This run uses the IHP SG13G2 PDK with a modified .lib file. The gates' delay, capacitance and power values were changed, so the results differ from those of the original IHP SG13G2. The other PDK files (.lef, .gds, wire RC) are unchanged.

### config.mk
export PLATFORM = ihp-sg13g2
export DESIGN_NAME = imem_boot_loader_flat
export DESIGN_NICKNAME = d
export VERILOG_FILES = /design/src/rtl/imem_boot_loader_if.sv /design/src/rtl/imem_boot_loader.sv /design/src/flat_wrapper.sv
export SDC_FILE = /design/constraint.sdc
export NUM_CORES = 1
export LEC_CHECK = 0
export ABC_AREA = 1
export BUFFER_PORTS_ARGS = -buffer_cell sg13g2_buf_2
export CAP_MARGIN = 20
export CORE_MARGIN = 17
export CORE_UTILIZATION = 55
export DETAILED_ROUTE_END_ITERATION = 7
export HOLD_SLACK_MARGIN = 0.15
export LIB_FILES = /design/modified/sg13g2_stdcell_typ_1p20V_25C.lib
export PLACE_DENSITY = 0.81
export SYNTH_ARGS = -nofsm -noshare
export SYNTH_HDL_FRONTEND = slang
export SYNTH_SLANG_ARGS = --single-unit
### constraint.sdc
create_clock -name clk -period 1.1 [get_ports clk]
set_clock_uncertainty 0.15 [all_clocks]
set_input_delay 0.22 -clock clk [delete_from_list [all_inputs] [get_ports clk]]
set_output_delay 0.22 -clock clk [all_outputs]
set_load 0.03 [all_outputs]
### src/rtl/imem_boot_loader_if.sv
// Byte-stream handshake into the boot loader: the host drives data/valid,
// the loader answers with ready.
interface imem_boot_loader_if;
   logic [7:0] rx_data;
   logic       rx_valid;
   logic       rx_ready;

   modport master (output rx_data, output rx_valid, input rx_ready);
   modport slave  (input rx_data, input rx_valid, output rx_ready);
endinterface

### src/rtl/imem_boot_loader.sv
// Boot loader: assembles little-endian words from a byte stream, writes them to
// instruction memory while holding the core in reset, then hands over to fetch.
//
// state  | meaning
// S_HDR  | collecting the length word N
// S_DATA | collecting program words, one memory write per completed word
// S_LAST | writing the final word, byte stream paused
// S_RUN  | core released, memory address follows fetch_addr
// S_ERR  | N exceeded memory capacity, waiting for reload
module imem_boot_loader #(
   parameter int INSTR_MEM_SIZE_BYTES = 1024
) (
   input  logic                 clk,
   input  logic                 rst_n,
   imem_boot_loader_if.slave    rx,
   input  logic                 reload,
   input  logic [31:0]          fetch_addr,
   output logic [31:0]          mem_addr,
   output logic [31:0]          mem_wdata,
   output logic                 mem_we,
   output logic                 cpu_rst_n,
   output logic                 load_done,
   output logic                 load_err,
   output logic [15:0]          words_loaded
);

   localparam int          DEPTH   = INSTR_MEM_SIZE_BYTES / 4;
   localparam logic [31:0] DEPTH_W = 32'(DEPTH);

   typedef enum logic [2:0] {
      S_HDR,
      S_DATA,
      S_LAST,
      S_RUN,
      S_ERR
   } state_t;

   state_t      state_q, state_d;
   logic [1:0]  byte_cnt_q, byte_cnt_d;
   logic [31:0] asm_q, asm_d;
   logic [31:0] n_q, n_d;
   logic        we_q, we_d;
   logic [31:0] wdata_q, wdata_d;
   logic [15:0] wcnt_q, wcnt_d;
   logic        cpu_rst_n_q, cpu_rst_n_d;
   logic        load_done_q, load_done_d;
   logic        load_err_q, load_err_d;

   logic        rx_ready;
   logic        accept;
   logic        word_done;
   logic [31:0] word_full;

   assign rx_ready  = (state_q == S_HDR) || (state_q == S_DATA);
   assign rx.rx_ready = rx_ready;
   assign accept    = rx.rx_valid && rx_ready;
   assign word_done = accept && (byte_cnt_q == 2'd3);
   assign word_full = {rx.rx_data, asm_q[23:0]};

   always_comb begin
      state_d     = state_q;
      byte_cnt_d  = byte_cnt_q;
      asm_d       = asm_q;
      n_d         = n_q;
      we_d        = 1'b0;
      wdata_d     = wdata_q;
      wcnt_d      = wcnt_q + {15'd0, we_q};
      cpu_rst_n_d = cpu_rst_n_q;

      if (accept) begin
         byte_cnt_d = 2'(byte_cnt_q + 2'd1);
         asm_d[{byte_cnt_q, 3'b000} +: 8] = rx.rx_data;
      end

      case (state_q)
         S_HDR: begin
            if (word_done) begin
               if (word_full == 32'd0) begin
                  state_d     = S_RUN;
                  cpu_rst_n_d = 1'b1;
               end else if (word_full > DEPTH_W) begin
                  state_d = S_ERR;
               end else begin
                  n_d     = word_full;
                  state_d = S_DATA;
               end
            end
         end
         S_DATA: begin
            if (word_done) begin
               we_d    = 1'b1;
               wdata_d = word_full;
               // wcnt_q already counts every earlier word: their writes finished
               // at least three cycles before this completion.
               if (({16'd0, wcnt_q} + 32'd1) == n_q) begin
                  state_d = S_LAST;
               end
            end
         end
         S_LAST: begin
            state_d     = S_RUN;
            cpu_rst_n_d = 1'b1;
         end
         S_RUN, S_ERR: begin
            if (reload) begin
               state_d     = S_HDR;
               cpu_rst_n_d = 1'b0;
               wcnt_d      = 16'd0;
               byte_cnt_d  = 2'd0;
               asm_d       = 32'd0;
            end
         end
         default: begin
            state_d     = S_HDR;
            cpu_rst_n_d = 1'b0;
         end
      endcase

      load_done_d = (state_d == S_RUN);
      load_err_d  = (state_d == S_ERR);
   end

   always_ff @(posedge clk or negedge rst_n) begin
      if (!rst_n) begin
         state_q     <= S_HDR;
         byte_cnt_q  <= 2'd0;
         asm_q       <= 32'd0;
         n_q         <= 32'd0;
         we_q        <= 1'b0;
         wdata_q     <= 32'd0;
         wcnt_q      <= 16'd0;
         cpu_rst_n_q <= 1'b0;
         load_done_q <= 1'b0;
         load_err_q  <= 1'b0;
      end else begin
         state_q     <= state_d;
         byte_cnt_q  <= byte_cnt_d;
         asm_q       <= asm_d;
         n_q         <= n_d;
         we_q        <= we_d;
         wdata_q     <= wdata_d;
         wcnt_q      <= wcnt_d;
         cpu_rst_n_q <= cpu_rst_n_d;
         load_done_q <= load_done_d;
         load_err_q  <= load_err_d;
      end
   end

   assign mem_addr     = (state_q == S_RUN) ? fetch_addr : {14'd0, wcnt_q, 2'b00};
   assign mem_wdata    = wdata_q;
   assign mem_we       = we_q;
   assign cpu_rst_n    = cpu_rst_n_q;
   assign load_done    = load_done_q;
   assign load_err     = load_err_q;
   assign words_loaded = wcnt_q;

endmodule

### src/flat_wrapper.sv
// flat-port wrapper written by rule: the top's interface ports become plain ports
module imem_boot_loader_flat 
#(
   parameter int INSTR_MEM_SIZE_BYTES = 1024
)
  (clk, rst_n, reload, fetch_addr, mem_addr, mem_wdata, mem_we, cpu_rst_n, load_done, load_err, words_loaded, rx_rx_data, rx_rx_valid, rx_rx_ready);
  imem_boot_loader_if rx_i ();
  input  logic clk;
  input  logic rst_n;
  input  logic reload;
  input  logic [31:0] fetch_addr;
  output logic [31:0] mem_addr;
  output logic [31:0] mem_wdata;
  output logic mem_we;
  output logic cpu_rst_n;
  output logic load_done;
  output logic load_err;
  output logic [15:0] words_loaded;
  input wire logic [$bits(rx_i.rx_data)-1:0] rx_rx_data;
  input wire logic [$bits(rx_i.rx_valid)-1:0] rx_rx_valid;
  output wire logic [$bits(rx_i.rx_ready)-1:0] rx_rx_ready;
  assign rx_i.rx_data = rx_rx_data;
  assign rx_i.rx_valid = rx_rx_valid;
  assign rx_rx_ready = rx_i.rx_ready;
  imem_boot_loader #(.INSTR_MEM_SIZE_BYTES(INSTR_MEM_SIZE_BYTES)) u_core (.clk(clk), .rst_n(rst_n), .rx(rx_i), .reload(reload), .fetch_addr(fetch_addr), .mem_addr(mem_addr), .mem_wdata(mem_wdata), .mem_we(mem_we), .cpu_rst_n(cpu_rst_n), .load_done(load_done), .load_err(load_err), .words_loaded(words_loaded));
endmodule
### ihp-sg13g2_excerpts/config.mk
# From ihp-sg13g2/config.mk (excerpt)
# A value set with ?= is a default, which the design's own settings replace.
export DONT_USE_CELLS += \
sg13g2_lgcp_1 \
sg13g2_sighold \
sg13g2_slgcp_1 \
sg13g2_dfrbp_2
export MIN_ROUTING_LAYER    ?= Metal2
export MAX_ROUTING_LAYER    ?= Metal5
### ihp-sg13g2_excerpts/tech.lef
# From ihp-sg13g2/lef/sg13g2_tech.lef (excerpt)
LAYER Metal1
  TYPE ROUTING ;
  DIRECTION HORIZONTAL ;
  PITCH 0.42 ;
  WIDTH 0.16 ;
END Metal1
LAYER Metal2
  TYPE ROUTING ;
  DIRECTION VERTICAL ;
  PITCH 0.48 ;
  WIDTH 0.20 ;
END Metal2
LAYER Metal3
  TYPE ROUTING ;
  DIRECTION HORIZONTAL ;
  PITCH 0.42 ;
  WIDTH 0.20 ;
END Metal3
LAYER Metal4
  TYPE ROUTING ;
  DIRECTION VERTICAL ;
  PITCH 0.48 ;
  WIDTH 0.20 ;
END Metal4
LAYER Metal5
  TYPE ROUTING ;
  DIRECTION HORIZONTAL ;
  PITCH 0.42 ;
  WIDTH 0.20 ;
END Metal5
# From ihp-sg13g2/lef/sg13g2_stdcell.lef (excerpt)
SITE CoreSite
  CLASS CORE ;
  SIZE 0.48 BY 3.78 ;
END CoreSite
### ihp-sg13g2_excerpts/setRC.tcl
# From ihp-sg13g2/setRC.tcl (excerpt)
# kohm/um and pF/um, for estimates until the routed wires are extracted.
set_layer_rc -layer Metal2 -resistance 2.53519E-03 -capacitance 1.69121E-04
set_layer_rc -layer Metal3 -resistance 1.54329E-03 -capacitance 1.82832E-04
set_layer_rc -layer Metal4 -resistance 6.31424E-04 -capacitance 1.66454E-04
set_layer_rc -layer Metal5 -resistance 6.84051E-04 -capacitance 8.57431E-05
set_wire_rc -signal -resistance 2.07259E-03 -capacitance 1.73072E-04
set_wire_rc -clock -resistance 2.48603E-03 -capacitance 1.44812E-04
### ihp-sg13g2_excerpts/modified/cells.lib
/* modified .lib (not the original values) */
/* Excerpt of the modified library that the flow read. Cells: for some kinds of gate, the type with
   the most instances after synthesis of the first run. Some cells of the worst setup path after
   synthesis of the first run are included. Some of that path's arcs have their delay table, with
   only the index points near the path's slews and loads. Of an arc's conditions, only those that
   set its delay on the path are kept. Further tables are examples, with their first few index
   points only. Other cells, attributes and tables are omitted. */
/* /design/modified/sg13g2_stdcell_typ_1p20V_25C.lib (modified) */
library (sg13g2_stdcell_typ_1p20V_25C) {
  delay_model : table_lookup;
  capacitive_load_unit (1,pf);
  leakage_power_unit : "1pW";
  time_unit : "1ns";
  voltage_unit : "1V";
  input_threshold_pct_fall : 50;
  input_threshold_pct_rise : 50;
  nom_voltage : 1.2;
  output_threshold_pct_fall : 50;
  output_threshold_pct_rise : 50;
  slew_lower_threshold_pct_fall : 20;
  slew_lower_threshold_pct_rise : 20;
  slew_upper_threshold_pct_fall : 80;
  slew_upper_threshold_pct_rise : 80;
  power_lut_template (POWER_7x7ds1) {
    variable_1 : input_transition_time;
    variable_2 : total_output_net_capacitance;
  }
  lu_table_template (TIMING_DELAY_7x7ds1) {
    variable_1 : input_net_transition;
    variable_2 : total_output_net_capacitance;
  }
  power_lut_template (passive_POWER_7x1ds1) {
    variable_1 : input_transition_time;
  }
  cell (sg13g2_a21oi_1) {
    area : 9.072;
    cell_leakage_power : 92.7264;
    pin (Y) {
      direction : "output";
      function : "!((A1*A2)+B1)";
      max_capacitance : 0.3;
      timing () {
        related_pin : "B1";
        timing_sense : negative_unate;
        timing_type : combinational;
        when : "(A1 * !A2)";
        cell_rise (TIMING_DELAY_7x7ds1) {
          index_1 ("0.0186, 0.0966, 0.174");
          index_2 ("0.001, 0.0234, 0.039");
          values ( \
            "0.025666, 0.103172, 0.155707", \
            "0.041455, 0.123609, 0.176288", \
            "0.0510764, 0.143099, 0.196328" \
          );
        }
      }
    }
    pin (A1) {
      direction : "input";
      capacitance : 0.00259197;
    }
    pin (A2) {
      direction : "input";
      capacitance : 0.00262256;
    }
    pin (B1) {
      direction : "input";
      capacitance : 0.00247533;
    }
  }
  cell (sg13g2_buf_1) {
    area : 7.2576;
    pin (X) {
      direction : "output";
      function : "A";
      max_capacitance : 0.3;
      timing () {
        related_pin : "A";
        timing_sense : positive_unate;
        timing_type : combinational;
        cell_rise (TIMING_DELAY_7x7ds1) {
          index_1 ("0.0186, 0.0966");
          index_2 ("0.001, 0.0234, 0.039");
          values ( \
            "0.0442338, 0.10263, 0.141413", \
            "0.0738471, 0.132813, 0.171659" \
          );
        }
      }
    }
    pin (A) {
      direction : "input";
      capacitance : 0.00224076;
    }
  }
  cell (sg13g2_buf_4) {
    area : 14.5152;
    cell_leakage_power : 398.078;
    pin (X) {
      direction : "output";
      function : "A";
      max_capacitance : 1.2;
      timing () {
        related_pin : "A";
        timing_sense : positive_unate;
        timing_type : combinational;
        cell_rise (TIMING_DELAY_7x7ds1) {
          index_1 ("0.0186, 0.0966, 0.174");
          index_2 ("0.001, 0.0936");
          values ( \
            "0.0630678, 0.13036", \
            "0.10018, 0.168525", \
            "0.126441, 0.196987" \
          );
        }
      }
    }
    pin (A) {
      direction : "input";
      capacitance : 0.00366513;
    }
  }
  cell (sg13g2_dfrbpq_1) {
    area : 48.9888;
    cell_leakage_power : 479.885;
    pin (Q) {
      direction : "output";
      function : "IQ";
      max_capacitance : 0.3;
      timing () {
        related_pin : "CLK";
        timing_sense : non_unate;
        timing_type : rising_edge;
        cell_rise (TIMING_DELAY_7x7ds1) {
          index_1 ("0.0186, 0.0966, 0.174");
          index_2 ("0.0234, 0.039");
          values ( \
            "0.112994, 0.135085", \
            "0.132448, 0.154598", \
            "0.145478, 0.167622" \
          );
        }
      }
    }
    pin (CLK) {
      direction : "input";
      capacitance : 0.00229883;
      internal_power () {
        rise_power (passive_POWER_7x1ds1) {
          index_1 ("0.0186, 0.0966, 0.174");
          values ( \
            "0.0119305, 0.0115133, 0.0115419" \
          );
        }
      }
    }
    pin (D) {
      direction : "input";
      capacitance : 0.00117828;
    }
    pin (RESET_B) {
      direction : "input";
      capacitance : 0.00422193;
    }
    ff (IQ,IQN) {
      clear : "RESET_B'";
      clocked_on : "CLK";
      next_state : "D";
    }
  }
  cell (sg13g2_inv_1) {
    area : 5.4432;
    cell_leakage_power : 78.754;
    pin (Y) {
      direction : "output";
      function : "!(A)";
      max_capacitance : 0.3;
      timing () {
        related_pin : "A";
        timing_sense : negative_unate;
        timing_type : combinational;
        cell_fall (TIMING_DELAY_7x7ds1) {
          index_1 ("0.0186, 0.0966, 0.174");
          index_2 ("0.001, 0.0234");
          values ( \
            "0.0103396, 0.0375171", \
            "0.0206358, 0.061282", \
            "0.0262115, 0.0789854" \
          );
        }
      }
    }
    pin (A) {
      direction : "input";
      capacitance : 0.00243733;
    }
  }
  cell (sg13g2_mux2_1) {
    area : 18.144;
    cell_leakage_power : 381.825;
    pin (X) {
      direction : "output";
      function : "(!S*A0)+(S*A1)";
      max_capacitance : 0.3;
      timing () {
        related_pin : "A0";
        timing_sense : positive_unate;
        timing_type : combinational;
        cell_rise (TIMING_DELAY_7x7ds1) {
          index_1 ("0.0186, 0.0966, 0.174");
          index_2 ("0.001, 0.0234, 0.039");
          values ( \
            "0.0552114, 0.104564, 0.135585", \
            "0.0800298, 0.129615, 0.160704", \
            "0.0969185, 0.147128, 0.178316" \
          );
        }
      }
    }
    pin (A0) {
      direction : "input";
      capacitance : 0.00230786;
    }
    pin (A1) {
      direction : "input";
      capacitance : 0.00239423;
    }
    pin (S) {
      direction : "input";
      capacitance : 0.00419176;
    }
  }
  cell (sg13g2_nand2_1) {
    area : 7.2576;
    cell_leakage_power : 127.556;
    pin (Y) {
      direction : "output";
      function : "!(A*B)";
      max_capacitance : 0.3;
      internal_power () {
        related_pin : "B";
        rise_power (POWER_7x7ds1) {
          index_1 ("0.0186, 0.0966");
          index_2 ("0.001, 0.0234, 0.039");
          values ( \
            "0.00117007, 0.00125857, 0.00124377", \
            "0.00107857, 0.00117692, 0.00118003" \
          );
        }
      }
    }
    pin (A) {
      direction : "input";
      capacitance : 0.00308795;
    }
    pin (B) {
      direction : "input";
      capacitance : 0.00318659;
    }
  }
  cell (sg13g2_nand3_1) {
    area : 9.072;
    pin (Y) {
      direction : "output";
      function : "!(A*B*C)";
      max_capacitance : 0.3;
      timing () {
        related_pin : "A";
        timing_sense : negative_unate;
        timing_type : combinational;
        cell_rise (TIMING_DELAY_7x7ds1) {
          index_1 ("0.0186, 0.0966");
          index_2 ("0.001, 0.0234");
          values ( \
            "0.0128093, 0.0446936", \
            "0.0246471, 0.066184" \
          );
        }
      }
    }
    pin (A) {
      direction : "input";
      capacitance : 0.00308135;
    }
    pin (B) {
      direction : "input";
      capacitance : 0.00322015;
    }
    pin (C) {
      direction : "input";
      capacitance : 0.00318771;
    }
  }
  cell (sg13g2_nor2_1) {
    area : 7.2576;
    cell_leakage_power : 78.7773;
    pin (Y) {
      direction : "output";
      function : "!(A+B)";
      max_capacitance : 0.3;
      timing () {
        related_pin : "B";
        timing_sense : negative_unate;
        timing_type : combinational;
        cell_fall (TIMING_DELAY_7x7ds1) {
          index_1 ("0.0966, 0.174");
          index_2 ("0.001, 0.0234, 0.039");
          values ( \
            "0.0228941, 0.0634839, 0.0833112", \
            "0.0289081, 0.0817032, 0.10504" \
          );
        }
      }
    }
    pin (A) {
      direction : "input";
      capacitance : 0.00288865;
    }
    pin (B) {
      direction : "input";
      capacitance : 0.00277311;
    }
  }
  cell (sg13g2_o21ai_1) {
    area : 9.072;
    cell_leakage_power : 129.173;
    pin (Y) {
      direction : "output";
      function : "!((A1+A2)*B1)";
      max_capacitance : 0.3;
      timing () {
        related_pin : "A1";
        timing_sense : negative_unate;
        timing_type : combinational;
        cell_rise (TIMING_DELAY_7x7ds1) {
          index_1 ("0.0186, 0.0966, 0.174");
          index_2 ("0.001, 0.0234, 0.039");
          values ( \
            "0.043447, 0.145358, 0.21514", \
            "0.0619764, 0.166421, 0.236387", \
            "0.0740246, 0.184447, 0.254669" \
          );
        }
      }
      internal_power () {
        related_pin : "B1";
        rise_power (POWER_7x7ds1) {
          index_1 ("0.0186, 0.0966");
          index_2 ("0.001, 0.0234, 0.039");
          values ( \
            "0.00186423, 0.00242956, 0.00242117", \
            "0.00169541, 0.00216974, 0.00221264" \
          );
        }
      }
    }
    pin (A1) {
      direction : "input";
      capacitance : 0.00246123;
    }
    pin (A2) {
      direction : "input";
      capacitance : 0.00243864;
    }
    pin (B1) {
      direction : "input";
      capacitance : 0.00234303;
    }
  }
  cell (sg13g2_xnor2_1) {
    area : 14.5152;
    cell_leakage_power : 185.029;
    pin (Y) {
      direction : "output";
      function : "!(A^B)";
      max_capacitance : 0.3;
      timing () {
        related_pin : "A";
        timing_sense : non_unate;
        timing_type : combinational;
        cell_rise (TIMING_DELAY_7x7ds1) {
          index_1 ("0.0186, 0.0966, 0.174");
          index_2 ("0.001, 0.0234, 0.039");
          values ( \
            "0.0397092, 0.136083, 0.201733", \
            "0.0598146, 0.159566, 0.225482", \
            "0.0723045, 0.179848, 0.246333" \
          );
        }
      }
    }
    pin (A) {
      direction : "input";
      capacitance : 0.00511583;
    }
    pin (B) {
      direction : "input";
      capacitance : 0.00463036;
    }
  }
}
Results with the modified .lib:
# Use of the excerpt's cells after synthesis of the first run
[synth_cells_by_type]
columns = ["cell_type", "count", "area_um2"]
rows = [
  ["nand2_1", 134, 972.5],
  ["dfrbpq_1", 112, 5486.7],
  ["inv_1", 78, 424.6],
  ["nor2_1", 68, 493.5],
  ["o21ai_1", 59, 535.2],
  ["a21oi_1", 45, 408.2],
  ["nand3_1", 37, 335.7],
  ["buf_4", 12, 174.2],
  ["buf_1", 6, 43.5],
  ["mux2_1", 5, 90.7],
  ["xnor2_1", 5, 72.6],
  ["types not in the excerpt (17)", 108, 1184.8],
  ["total", 669, 10222.3],
]

# Worst setup path after synthesis of the first run, arc by arc
# Ideal clock, no wire load.
[synth_launch]
path_type = "flip-flop to output port"
launch_clk_at_ns = 0.0000
[synth_arcs]
columns = ["cell_type", "pins", "edge_in_out", "input_slew_ns", "fanout", "load_pF", "arc_delay_ns", "t_out_ns"]
rows = [
  ["dfrbpq_1", "CLK -> Q", "rise -> rise", 0.0000, 2, 0.0338, 0.1231, 0.1231],
  ["buf_4", "A -> X", "rise -> rise", 0.0739, 6, 0.0198, 0.1032, 0.2263],
  ["inv_1", "A -> Y", "rise -> fall", 0.0348, 2, 0.0061, 0.0193, 0.2456],
  ["nand3_1", "A -> Y", "fall -> rise", 0.0146, 1, 0.0086, 0.0229, 0.2685],
  ["buf_8", "A -> X", "rise -> rise", 0.0279, 10, 0.0308, 0.0641, 0.3326],
  ["buf_1", "A -> X", "rise -> rise", 0.0259, 10, 0.0284, 0.1180, 0.4506],
  ["nor2_1", "B -> Y", "rise -> fall", 0.1103, 1, 0.0024, 0.0267, 0.4772],
  ["a21oi_1", "B1 -> Y", "fall -> rise", 0.0173, 1, 0.0300, 0.1251, 0.6023],
]
[synth_path_end]
arrival_ns = 0.6023
required_ns = 0.7300
path_slack_ns = 0.1277

Results with the modified .lib:
==> results.md, run 1 <==
- Failing checks: max-fanout violations, negative setup slack
- Area growth from synthesis to final layout: 47.2%
- Comb power frac: 21.5%
- Finished Core Util: a little over four fifths
- Final WS setup: -0.146 ns
- Clock latency on the worst-skew pair: 0.30 ns
- Routed via count: ~6200
- Commonest non-fill, non-tap cell in the layout: dlygate4sd3_1
- DRT antenna net count: 0
- Final count of hold timing violations: 0
- Row count: 35
- Wire length on Metal2: 15500 um
- Sw Ratio: 20.9%
- RSZ-0062 raised after global routing: true
- Post-Syn Instances: 669
- TritonCTS clock tree: done
- Crit path kind: reg2reg
- CTS buffer count: 17
- Die Width: 170 um
- Vias in the first global route: 5796
- Tcrit/Tclk final: 113%
- CTS root buffer: buf_4
- Port Buf Inserts: 128
- CP Launch Point: u_core.asm_q[3]$_DFF_PN0_
- NetSw: 2.37 mW
- Worst setup endpoint: u_core.n_q[2]$_DFFE_PN0P_
- Clk pin slew, worst setup/hold paths: 0.03 ns
- Starting Density: 56.9%
- Synthesized net count: 713
- Sequential fraction of the synthesis area: 53.7%
- Metal2 Usage GRT: 33.1%
- Tmin final: 1.25 ns
- Worst Hold Class: reg2reg
- Fin area: 0.0150 mm2
- Worst EP arrival: 1.33 ns
- Worst hold slack: 0.0286 ns
- N_diodes: 0
- Die Y: 170 um
- First-pass GRT wire length: 40500 um
- Post-DP Area: 0.0115 mm2
- Critical path peak fanout: 8
- Syn Area/Cell: 15.3 um2
- Pleak: 354 nW
- Launch point of the worst reg-to-reg path: u_core.asm_q[3]$_DFF_PN0_
- Max-fanout violation count: 1
- Post-Syn Area: 0.0102 mm2
- Number of H-tree levels: 4
- Cell Int Power: about 9.0 mW
- Total of max-cap violations: 0
- Die area: just under 0.03 mm2
- Synth unique cells: 28
- Pre-antenna DRT Iters: 5
- Post-DP HPWL: 16400 um
- Fill cell count: between 500 and 600
- Area of the core: about 0.018 mm2
- Global route overflow: 0
- Worst Setup Start Kind: register
- DRT iter0 DRCs: 551
- Tapcells inserted: 0
- Clock share of power: between 10% and 20%
- Most Crowded Layer GR: Metal2
- Metal4 WL: 2510 um
- Routed wire length: 29200 um
- WP data required: approximately 1.2 ns
- Clock sinks: ~110
- Number of synthesis warnings: 1
- Total Nets Final: 1038
- DR vias/cell: 6.23
- Metal4 GRT Util: 0.517%
- Slew Viols, Final: 0
- Status: finished with violations
- DRC viols: 0
- R2R cell count: 10
- F_max: 803 MHz
- Final setup vio count: 65
- Largest net degree at the start of global routing: 17
- Total chip power: 11.3 mW
- WL/cell: 29.4 um
- Setup TNS: -5.28 ns
- Routability cong.: 0.544
- Yosys reg bits: between 100 and 150
- PD cells: 753 mW/mm2
- IO Pins: 129
- Total GRT Usage: 12.1%
- Wire length on Metal3: about 11000 um
- CTS Buffer Depth: 2
- VDD IR max: 8.25 mV
- Slew HR: 92.5%
- Reg power frac: 61.0%
- Routing usage on Metal3: between 10% and 20%
- Setup crit end kind: register
- Reg-to-Reg End: u_core.n_q[2]$_DFFE_PN0P_
- Antenna violations before repair: 0
- Commonest cells after routing, fill and taps aside: dlygate4sd3_1, nand2_1, buf_2
- Share of cells above drive strength 1: 23.5%
- Worst-margin pin slew: 0.187 ns
- Reg2reg setup slack: -0.15 ns
[cell type report]
| class | count | area [um2] | share of cell area (%) |
|---|---|---|---|
| inverter | 80 | 446 | 2.97 |
| timing repair buffer | 336 | 4690 | 31.2 |
| clock buffer | 17 | 392 | 2.61 |
| sequential | 112 | 5500 | 36.5 |
| multi-input combinational | 447 | 4020 | 26.7 |
[metal layers]
metal / vias up / share of wire (%)
Metal1: 2876 / -
Metal5: - / 0.075
Metal4: 2 / 8.6
Metal3: 387 / 38
Metal2: 2917 / 53
[synth_stat cells, drive strengths merged]
| cell | number | area [um2] |
|---|---|---|
| nand2b | 8 | 72.6 |
| nand3b | 1 | 12.7 |
| a21oi | 45 | 408 |
| nand2 | 138 | 1020 |
| o21ai | 59 | 535 |
| inv | 80 | 443 |
| nor2 | 76 | 581 |
| buf | 30 | 428 |
| a21o | 2 | 25.4 |
| xnor2 | 5 | 72.6 |
| dfrbpq | 112 | 5490 |
| mux2 | 5 | 90.7 |
| xor2 | 3 | 43.5 |
| nand3 | 37 | 336 |
| nor2b | 40 | 367 |
| nor3 | 16 | 167 |
| a221oi | 2 | 29.0 |
| nand4 | 7 | 76.2 |
| nor4 | 3 | 32.7 |
[kinds of logic (layout without fill, tap and decap cells)]
group	Yosys count	after routing	synth area share, %
DFF	112	112	53.7
and+or+nand+nor	326	326	26.0
AOI/OAI and AO/OA	108	108	9.76
buffers and inverters	110	433	8.52
xor gates and xnor gates	8	8	1.14
muxes	5	5	0.887
[how the worst min path moves through the flow]
stage	depth (start not counted)	endpoint	from
CTS	2	u_core.words_loaded[14]$_DFF_PN0_	u_core.words_loaded[14]$_DFF_PN0_
floorplan	2	u_core.n_q[30]$_DFFE_PN0P_	u_core.n_q[30]$_DFFE_PN0P_
global route	1	u_core.words_loaded[11]$_DFF_PN0_	u_core.mem_we$_DFF_PN0_
detailed placement	1	u_core.n_q[24]$_DFFE_PN0P_	u_core.n_q[24]$_DFFE_PN0P_
global placement	2	u_core.n_q[25]$_DFFE_PN0P_	u_core.n_q[25]$_DFFE_PN0P_
finish	1	u_core.words_loaded[11]$_DFF_PN0_	u_core.mem_we$_DFF_PN0_
[power groups by stage]
stage | combinational [mW] | sequential [mW] | clock (mW)
after CTS | 2.07 | 6.85 | 1.94
after detailed placement | 1.34 | 7.00 | 0
after global routing | 2.62 | 6.94 | 2.12
final | 2.43 | 6.92 | 1.98
after floorplan | 0.806 | 6.99 | 0
after global placement | 1.30 | 6.99 | 0
[stage by stage]
stage / cells / worst slack, ns
after detailed placement: 827 / 0.0518
final: 992 / -0.146
after CTS: 975 / -0.0752
after global placement: 827 / 0.0708
after floorplan: 669 / 0.128
after global routing: 992 / -0.167
[critical path, cell delays in order (launching register included)]
cell and delay [ns]:
dfrbpq_1 0.09, dlygate4sd3_1 0.36, inv_1 0.05, nand4_1 0.08, nor4_2 0.09, o21ai_1 0.08, nor2b_2 0.06, buf_2 0.08
buf_8 0.07, nand3_1 0.05, nand2_1 0.02
[flip-flops by register name (all words and copies together), names as in the netlist]
register and flops:
u_core.n_q 32, u_core.cpu_rst_n 1, u_core.state_q 2, u_core.words_loaded 16
u_core.load_err 1, u_core.asm_q 24, u_core.byte_cnt_q 2, u_core.load_done 1
u_core.mem_we 1, u_core.mem_wdata 32
[what timing repair did]
item / in CTS / in global routing
endpoints found under the hold margin: 134 / 65
setup endpoints to repair: 32 / 109
pin swaps: 2 / 6
resized for setup: 100 / 40
cloned: 0 / 0
setup buffers: 6 / 7
hold buffers: 125 / 33
Power figures use the tool's default switching activity.
==> run 2, diff against run 1 <==
- CORE_UTILIZATION: 55 -> 56
- CTS_BUF_LIST: unset -> sg13g2_buf_4 sg13g2_buf_8
- PLACE_DENSITY: 0.81 -> 0.82
Results with the modified .lib:
==> run 2 against run 1 <==
Against the previous run: the flow still finishes with violations (max-fanout violations, negative setup slack); first-iteration DRC count rose by 20%; count of clock-buffer cells in the layout stayed put; final cell count grew 1.8%; fmax grew 2.2%; critical path depth increased by 4; register-to-register slack improved by 0.03 ns; non-clock buffer count rose by 18; total power rose by 2.0%; sequential power hardly changed; hold slack improved by 0.020 ns; global-route usage grew 1.4 points; die area is 1.4% lower; critical path type unchanged; highest routed layer unchanged.
==> results.md, run 2 (same netlist as run 1, synthesis figures left out) <==
- Sw Ratio: 21.6% (+0.65 points)
- Routed wire length: 33500 um (+15%)
- Share of cells above drive strength 1: 25.8% (+2.4 points)
- Number of H-tree levels: 4 (unchanged)
- Tmin final: 1.22 ns (-0.0272 ns)
- Final setup vio count: 63 (-3.1%)
- DRC viols: 0 (unchanged)
- Metal4 WL: 4640 um (+85%)
- R2R cell count: 14 (+4)
- Tcrit/Tclk final: 111% (-2.5 points)
- Launch point of the worst reg-to-reg path: u_core.words_loaded[5]$_DFF_PN0_
- Final count of hold timing violations: 0 (unchanged)
- Vias in the first global route: 5961 (+2.8%)
- Cell Int Power: 9.06 mW (+1.1%)
- Reg power frac: 59.9% (-1.1 points)
- Worst Setup Start Kind: register
- Wire length on Metal2: 16600 um (+7.6%)
- Failing checks: max-fanout violations, negative setup slack
- Setup crit end kind: register
- NetSw: 2.49 mW (+5.2%)
- Clock latency on the worst-skew pair: 0.30 ns (about the same)
- Crit path kind: reg2reg
- CTS root buffer: buf_4
- Dpl ws: 0.0408 ns (-0.0110 ns)
- Worst Hold Class: reg2reg
- Die area: 0.0286 mm2 (-1.4%)
- Wire length on Metal3: 12100 um (+8.4%)
- Reg2reg setup slack: -0.12 ns (+0.03 ns)
- Area growth from synthesis to final layout: 50.9%
- Final WS setup: -0.118 ns (+0.0272 ns)
- Pleak: 341 nW (-3.8%)
- Critical path peak fanout: 5 (-3)
- Port Buf Inserts: 128 (unchanged)
- Die Y: 169 um (-0.72%)
- Total of max-cap violations: 0 (unchanged)
- Row count: 35 (unchanged)
- Total chip power: 11.6 mW (+2.0%)
- TritonCTS clock tree: done
- CTS Buffer Depth: 2 (unchanged)
- Antenna violations before repair: 0 (unchanged)
- PD cells: 749 mW/mm2 (-0.57%)
- Routed via count: 6796 (+9.9%)
- Comb power frac: 22.8% (+1.3 points)
- Slew HR: 92.1% (-0.48 points)
- Total Nets Final: 1056 (+1.7%)
- Finished Core Util: 86.8% (+3.1 points)
- Die Width: 169 um (-0.72%)
- Starting Density: 57.5% (+0.61 points)
- Commonest non-fill, non-tap cell in the layout: dlygate4sd3_1
- Commonest cells after routing, fill and taps aside: dlygate4sd3_1, nand2_1, buf_2
- First-pass GRT wire length: 43900 um (+8.2%)
- DRT antenna net count: 0 (unchanged)
- Status: finished with violations
- Clock share of power: 17.3% (-0.2 points)
- Worst setup endpoint: u_core.state_q[0]$_DFF_PN0_
- Worst-margin pin slew: 0.199 ns (+0.0122 ns)
- Post-DP HPWL: 16500 um (+0.79%)
- DRT iter0 DRCs: 659 (+20%)
- Clk pin slew, worst setup/hold paths: 0.03 ns (about the same)
- Total GRT Usage: 13.5% (+1.4 points)
- Largest net degree at the start of global routing: 17 (unchanged)
- N_diodes: 0 (unchanged)
- DR vias/cell: 6.73 (+8.0%)
- Hold path depth: 1 (unchanged)
- Slew Viols, Final: 0 (unchanged)
- RSZ-0062 raised after global routing: true
- Max-fanout violation count: 1 (unchanged)
- Global route overflow: 0 (unchanged)
- Worst hold slack: 0.0487 ns (+0.0200 ns)
- Area of the core: 0.0178 mm2 (-1.1%)
- VDD IR max: 9.63 mV (+17%)
- Routability cong.: 0.548 (+0.64%)
- Worst EP arrival: 1.30 ns (-0.03 ns)
- Pre-antenna DRT Iters: 5 (unchanged)
- WL/cell: 33.2 um (+13%)
- WP data required: 1.19 ns (about the same)
- CTS buffer count: 17 (unchanged)
- IO Pins: 129 (unchanged)
- Reg-to-Reg End: u_core.state_q[0]$_DFF_PN0_
- F_max: 821 MHz (+2.2%)
- Tapcells inserted: 0 (unchanged)
- CP Launch Point: u_core.words_loaded[5]$_DFF_PN0_
- Clock sinks: 112 (unchanged)
==> run 2: changes by cell type in the layout (fill, tap and decap cells not counted), sizes merged <==
cell,before,now
buf,216,230
dlygate4sd3,136,140
==> run 2: cell type report <==
cell class              count  area, um2
flip-flops and latches    112       5500
multi-input cells         447       4130
repair buffers            354       4960
fillers                   498       2350
inverters                  80        452
clock buffers              17        392
==> run 2: power by group through the flow <==
stage / Sequential (mW) / Clock, mW / Combinational (mW)
CTS: 6.88 / 1.93 / 2.14
global route: 6.95 / 2.13 / 2.78
global placement: 7.00 / 0 / 1.26
floorplan: 6.99 / 0 / 0.806
detailed placement: 7.02 / 0 / 1.31
finish: 6.92 / 2.00 / 2.63
==> run 2: worst min-delay path by stage <==
stage                                                  from                           endpoint  slack, ns
after floorplan                  u_core.n_q[30]$_DFFE_PN0P_         u_core.n_q[30]$_DFFE_PN0P_      -0.03
after global placement           u_core.n_q[30]$_DFFE_PN0P_         u_core.n_q[30]$_DFFE_PN0P_      -0.02
after detailed placement         u_core.n_q[25]$_DFFE_PN0P_         u_core.n_q[25]$_DFFE_PN0P_      -0.02
after CTS                         u_core.asm_q[1]$_DFF_PN0_          u_core.n_q[1]$_DFFE_PN0P_     -0.006
after global routing      u_core.words_loaded[13]$_DFF_PN0_  u_core.words_loaded[13]$_DFF_PN0_       0.05
final                     u_core.words_loaded[13]$_DFF_PN0_  u_core.words_loaded[13]$_DFF_PN0_       0.05
==> run 2: per-stage QoR <==
stage	area (um2)	TNS (ns)	std cells
3_5_place_dp	11500	0	833
4_1_cts	14900	-4.02	985
5_1_grt	15400	-7.65	1010
3_3_place_gp	11500	0	833
2_1_floorplan	10200	0	669
6_report	15400	-4.32	1010
==> run 2: metal layers <==
metal	vias up	share of wire, %	global-route usage, %
Metal3	621	36	17.4
Metal1	2910	-	-
Metal4	25	14	1.08
Metal5	-	0.38	0
Metal2	3240	50	38.1
==> run 2: timing repair <==
| item | CTS | global route |
|---|---|---|
| pin swaps | 8 | 15 |
| endpoints found under the hold margin | 132 | 55 |
| gates resized for setup | 132 | 46 |
| setup endpoints to repair | 32 | 111 |
| setup buffers | 6 | 16 |
| hold buffers | 130 | 31 |
==> run 2: critical path, cell delays in order, from the launching register on <==
cell	delay [ns]
dfrbpq_2	0.11
dlygate4sd3_1	0.35
nand2_1	0.06
inv_1	0.06
nand3_1	0.10
nand2_1	0.04
nand2_1	0.03
nand2_1	0.02
nand2_1	0.04
nor2_2	0.04
nand2_2	0.03
nor2_2	0.04
nand2_1	0.03
nand2_1	0.02
nand2_1	0.03
==> run 3, diff against run 2 <==
- BUFFER_PORTS_ARGS: -buffer_cell sg13g2_buf_2 -> -buffer_cell sg13g2_buf_1
Results with the modified .lib:
==> run 3 against run 2 <==
Against the previous run: the run still ends with max-fanout violations, negative setup slack unresolved; via count shrank 6.5%; setup slack gained 0.0020 ns; final area shrank 1.2%; critical path type is now reg2out; largest cell class unchanged; highest routed layer unchanged.
==> results.md, run 3 (same netlist as run 1, synthesis figures left out) <==
- Worst Hold Class: reg2reg
- First-pass GRT wire length: 40400 um (-7.9%)
- Total Nets Final: 1052 (-0.38%)
- Slew HR: 89.9% (-2.1 points)
- Reg power frac: 61.0% (+1.1 points)
- Largest net degree at the start of global routing: 17 (unchanged)
- Total of max-cap violations: 0 (unchanged)
- Number of H-tree levels: 4 (unchanged)
- Worst EP arrival: 0.85 ns (-0.45 ns)
- Vias in the first global route: 5754 (-3.5%)
- Reg-to-Reg End: u_core.n_q[29]$_DFFE_PN0P_
- RSZ-0062 raised after global routing: true
- TritonCTS clock tree: done
- Routed via count: 6352 (-6.5%)
- Antenna violations before repair: 0 (unchanged)
- DRT iter0 DRCs: 556 (-16%)
- Final count of hold timing violations: 0 (unchanged)
- Commonest cells after routing, fill and taps aside: buf_1, dlygate4sd3_1, nand2_1
- Area growth from synthesis to final layout: 49.1%
- DR vias/cell: 6.31 (-6.2%)
- Min-delay src: u_core.mem_we$_DFF_PN0_
- Wire length on Metal3: 11300 um (-7.0%)
- Die area: 0.0286 mm2 (unchanged)
- Die Width: 169 um (unchanged)
- Slew Viols, Final: 0 (unchanged)
- Total GRT Usage: 12.3% (-1.2 points)
- Failing checks: max-fanout violations, negative setup slack
- Post-DP HPWL: 16600 um (+0.44%)
- Clock sinks: 112 (unchanged)
- F_max: 822 MHz (+0.16%)
- Area of the core: 0.0178 mm2 (unchanged)
- PD cells: 742 mW/mm2 (-0.93%)
- Sw Ratio: 20.5% (-1.1 points)
- Global route overflow: 0 (unchanged)
- Metal4 WL: 3420 um (-26%)
- Cell Int Power: 8.99 mW (-0.78%)
- Tmin final: 1.22 ns (-0.00197 ns)
- Port Buf Inserts: 128 (unchanged)
- Clock latency on the worst-skew pair: 0.30 ns (about the same)
- Crit path kind: reg2out
- Comb power frac: 21.6% (-1.2 points)
- NetSw: 2.32 mW (-6.9%)
- Pre-antenna DRT Iters: 5 (unchanged)
- Launch point of the worst reg-to-reg path: u_core.asm_q[11]$_DFF_PN0_
- VDD IR max: 10.3 mV (+6.8%)
- Worst Setup Start Kind: register
- Routability cong.: 0.532 (-2.9%)
- Die Y: 169 um (unchanged)
- Reg2reg setup slack: -0.07 ns (+0.05 ns)
- Dpl ws: 0.0530 ns (+0.0122 ns)
- DRC viols: 0 (unchanged)
- Tcrit/Tclk final: 111% (-0.18 points)
- Tapcells inserted: 0 (unchanged)
- Share of cells above drive strength 1: 16.5% (-9.3 points)
- Critical path peak fanout: 8 (+3)
- Setup crit end kind: primary output
- Worst-margin pin slew: 0.253 ns (+0.0535 ns)
- R2R cell count: 12 (-2)
- Row count: 35 (unchanged)
- Clk pin slew, worst setup/hold paths: 0.03 ns (about the same)
- CTS buffer count: 17 (unchanged)
- CTS root buffer: buf_4
- CP Launch Point: u_core.load_err$_DFF_PN0_
- Commonest non-fill, non-tap cell in the layout: buf_1
- Hold path depth: 1 (unchanged)
- IO Pins: 129 (unchanged)
- Final setup vio count: 67 (+6.3%)
- CTS Buffer Depth: 2 (unchanged)
- WL/cell: 29.5 um (-11%)
- Final WS setup: -0.116 ns (+0.00197 ns)
- Wire length on Metal2: 14900 um (-10%)
- Status: finished with violations
- Total chip power: 11.3 mW (-2.1%)
- Worst setup endpoint: mem_addr[15]
- Clock share of power: 17.4% (about the same)
- Max-fanout violation count: 1 (unchanged)
- WP data required: 0.73 ns (-0.46 ns)
- Pleak: 343 nW (+0.59%)
- Routed wire length: 29700 um (-11%)
- N_diodes: 0 (unchanged)
- DRT antenna net count: 0 (unchanged)
- Starting Density: 57.5% (unchanged)
-- run 3: cell count changes in the layout (fill, tap and decap cells not counted), moves of 7 or more --
cell           change
buf_2             -87
nor2_1             +7
nor2_2             -7
dlygate4sd3_1      -7
buf_1             +79
buf_8              +8
-- run 3: repair_timing --
action / in CTS / in global routing
endpoints found under the hold margin: 113 / 66
setup buffers: 2 / 15
resized for setup: 134 / 56
pin swaps: 4 / 15
hold buffers: 119 / 41
setup endpoints to repair: 32 / 142
-- run 3: worst min path at each step --
stage / end / slack, ns
floorplan: u_core.n_q[30]$_DFFE_PN0P_ / -0.03
global route: u_core.words_loaded[11]$_DFF_PN0_ / 0.08
finish: u_core.words_loaded[11]$_DFF_PN0_ / 0.06
CTS: u_core.words_loaded[10]$_DFF_PN0_ / 0.009
detailed placement: u_core.n_q[25]$_DFFE_PN0P_ / -0.02
global placement: u_core.n_q[25]$_DFFE_PN0P_ / -0.02
-- run 3: layout make-up --
type                    count  area (um2)
multi-input cells         447        4080
clock buffers              17         392
fillers                   497        2530
repair buffers            350        4830
inverters                  80         454
flip-flops and latches    112        5500
-- run 3: stage by stage --
step / util, % / cells / cell area [um2] / hold WS, ns / setup TNS (ns)
3_3_place_gp: 64.2 / 835 / 11400 / -0.0228 / 0
2_1_floorplan: - / 669 / 10200 / -0.0269 / 0
4_1_cts: 81.9 / 973 / 14600 / 0.00876 / -5.25
6_report: 85.7 / 1006 / 15200 / 0.0607 / -4.03
5_1_grt: 85.7 / 1006 / 15200 / 0.0822 / -8.07
3_5_place_dp: 64.2 / 835 / 11400 / -0.0215 / 0
-- run 3: power groups by stage --
stage	sequential (mW)	clock, mW	combinational (mW)
floorplan	6.99	0	0.806
global placement	6.99	0	1.28
detailed placement	7.00	0	1.32
CTS	6.82	1.94	2.17
global route	6.93	2.11	2.62
finish	6.90	1.97	2.44
-- run 3: per-layer routing --
layer   vias to the layer above  share of wire [%]  GRT usage, %
Metal3                      461                 38          17.5
Metal4                       11                 12         0.796
Metal1                     2912                  -             -
Metal5                        -               0.23             0
Metal2                     2968                 50          32.8
-- run 3: critical path: stages, from the launching register on --
cell and delay, ns:
dfrbpq_2 0.10, inv_4 0.01, nand3_1 0.05, buf_8 0.09, buf_16 0.07, buf_16 0.07
nor2_2 0.04, a21oi_2 0.02, buf_8 0.07
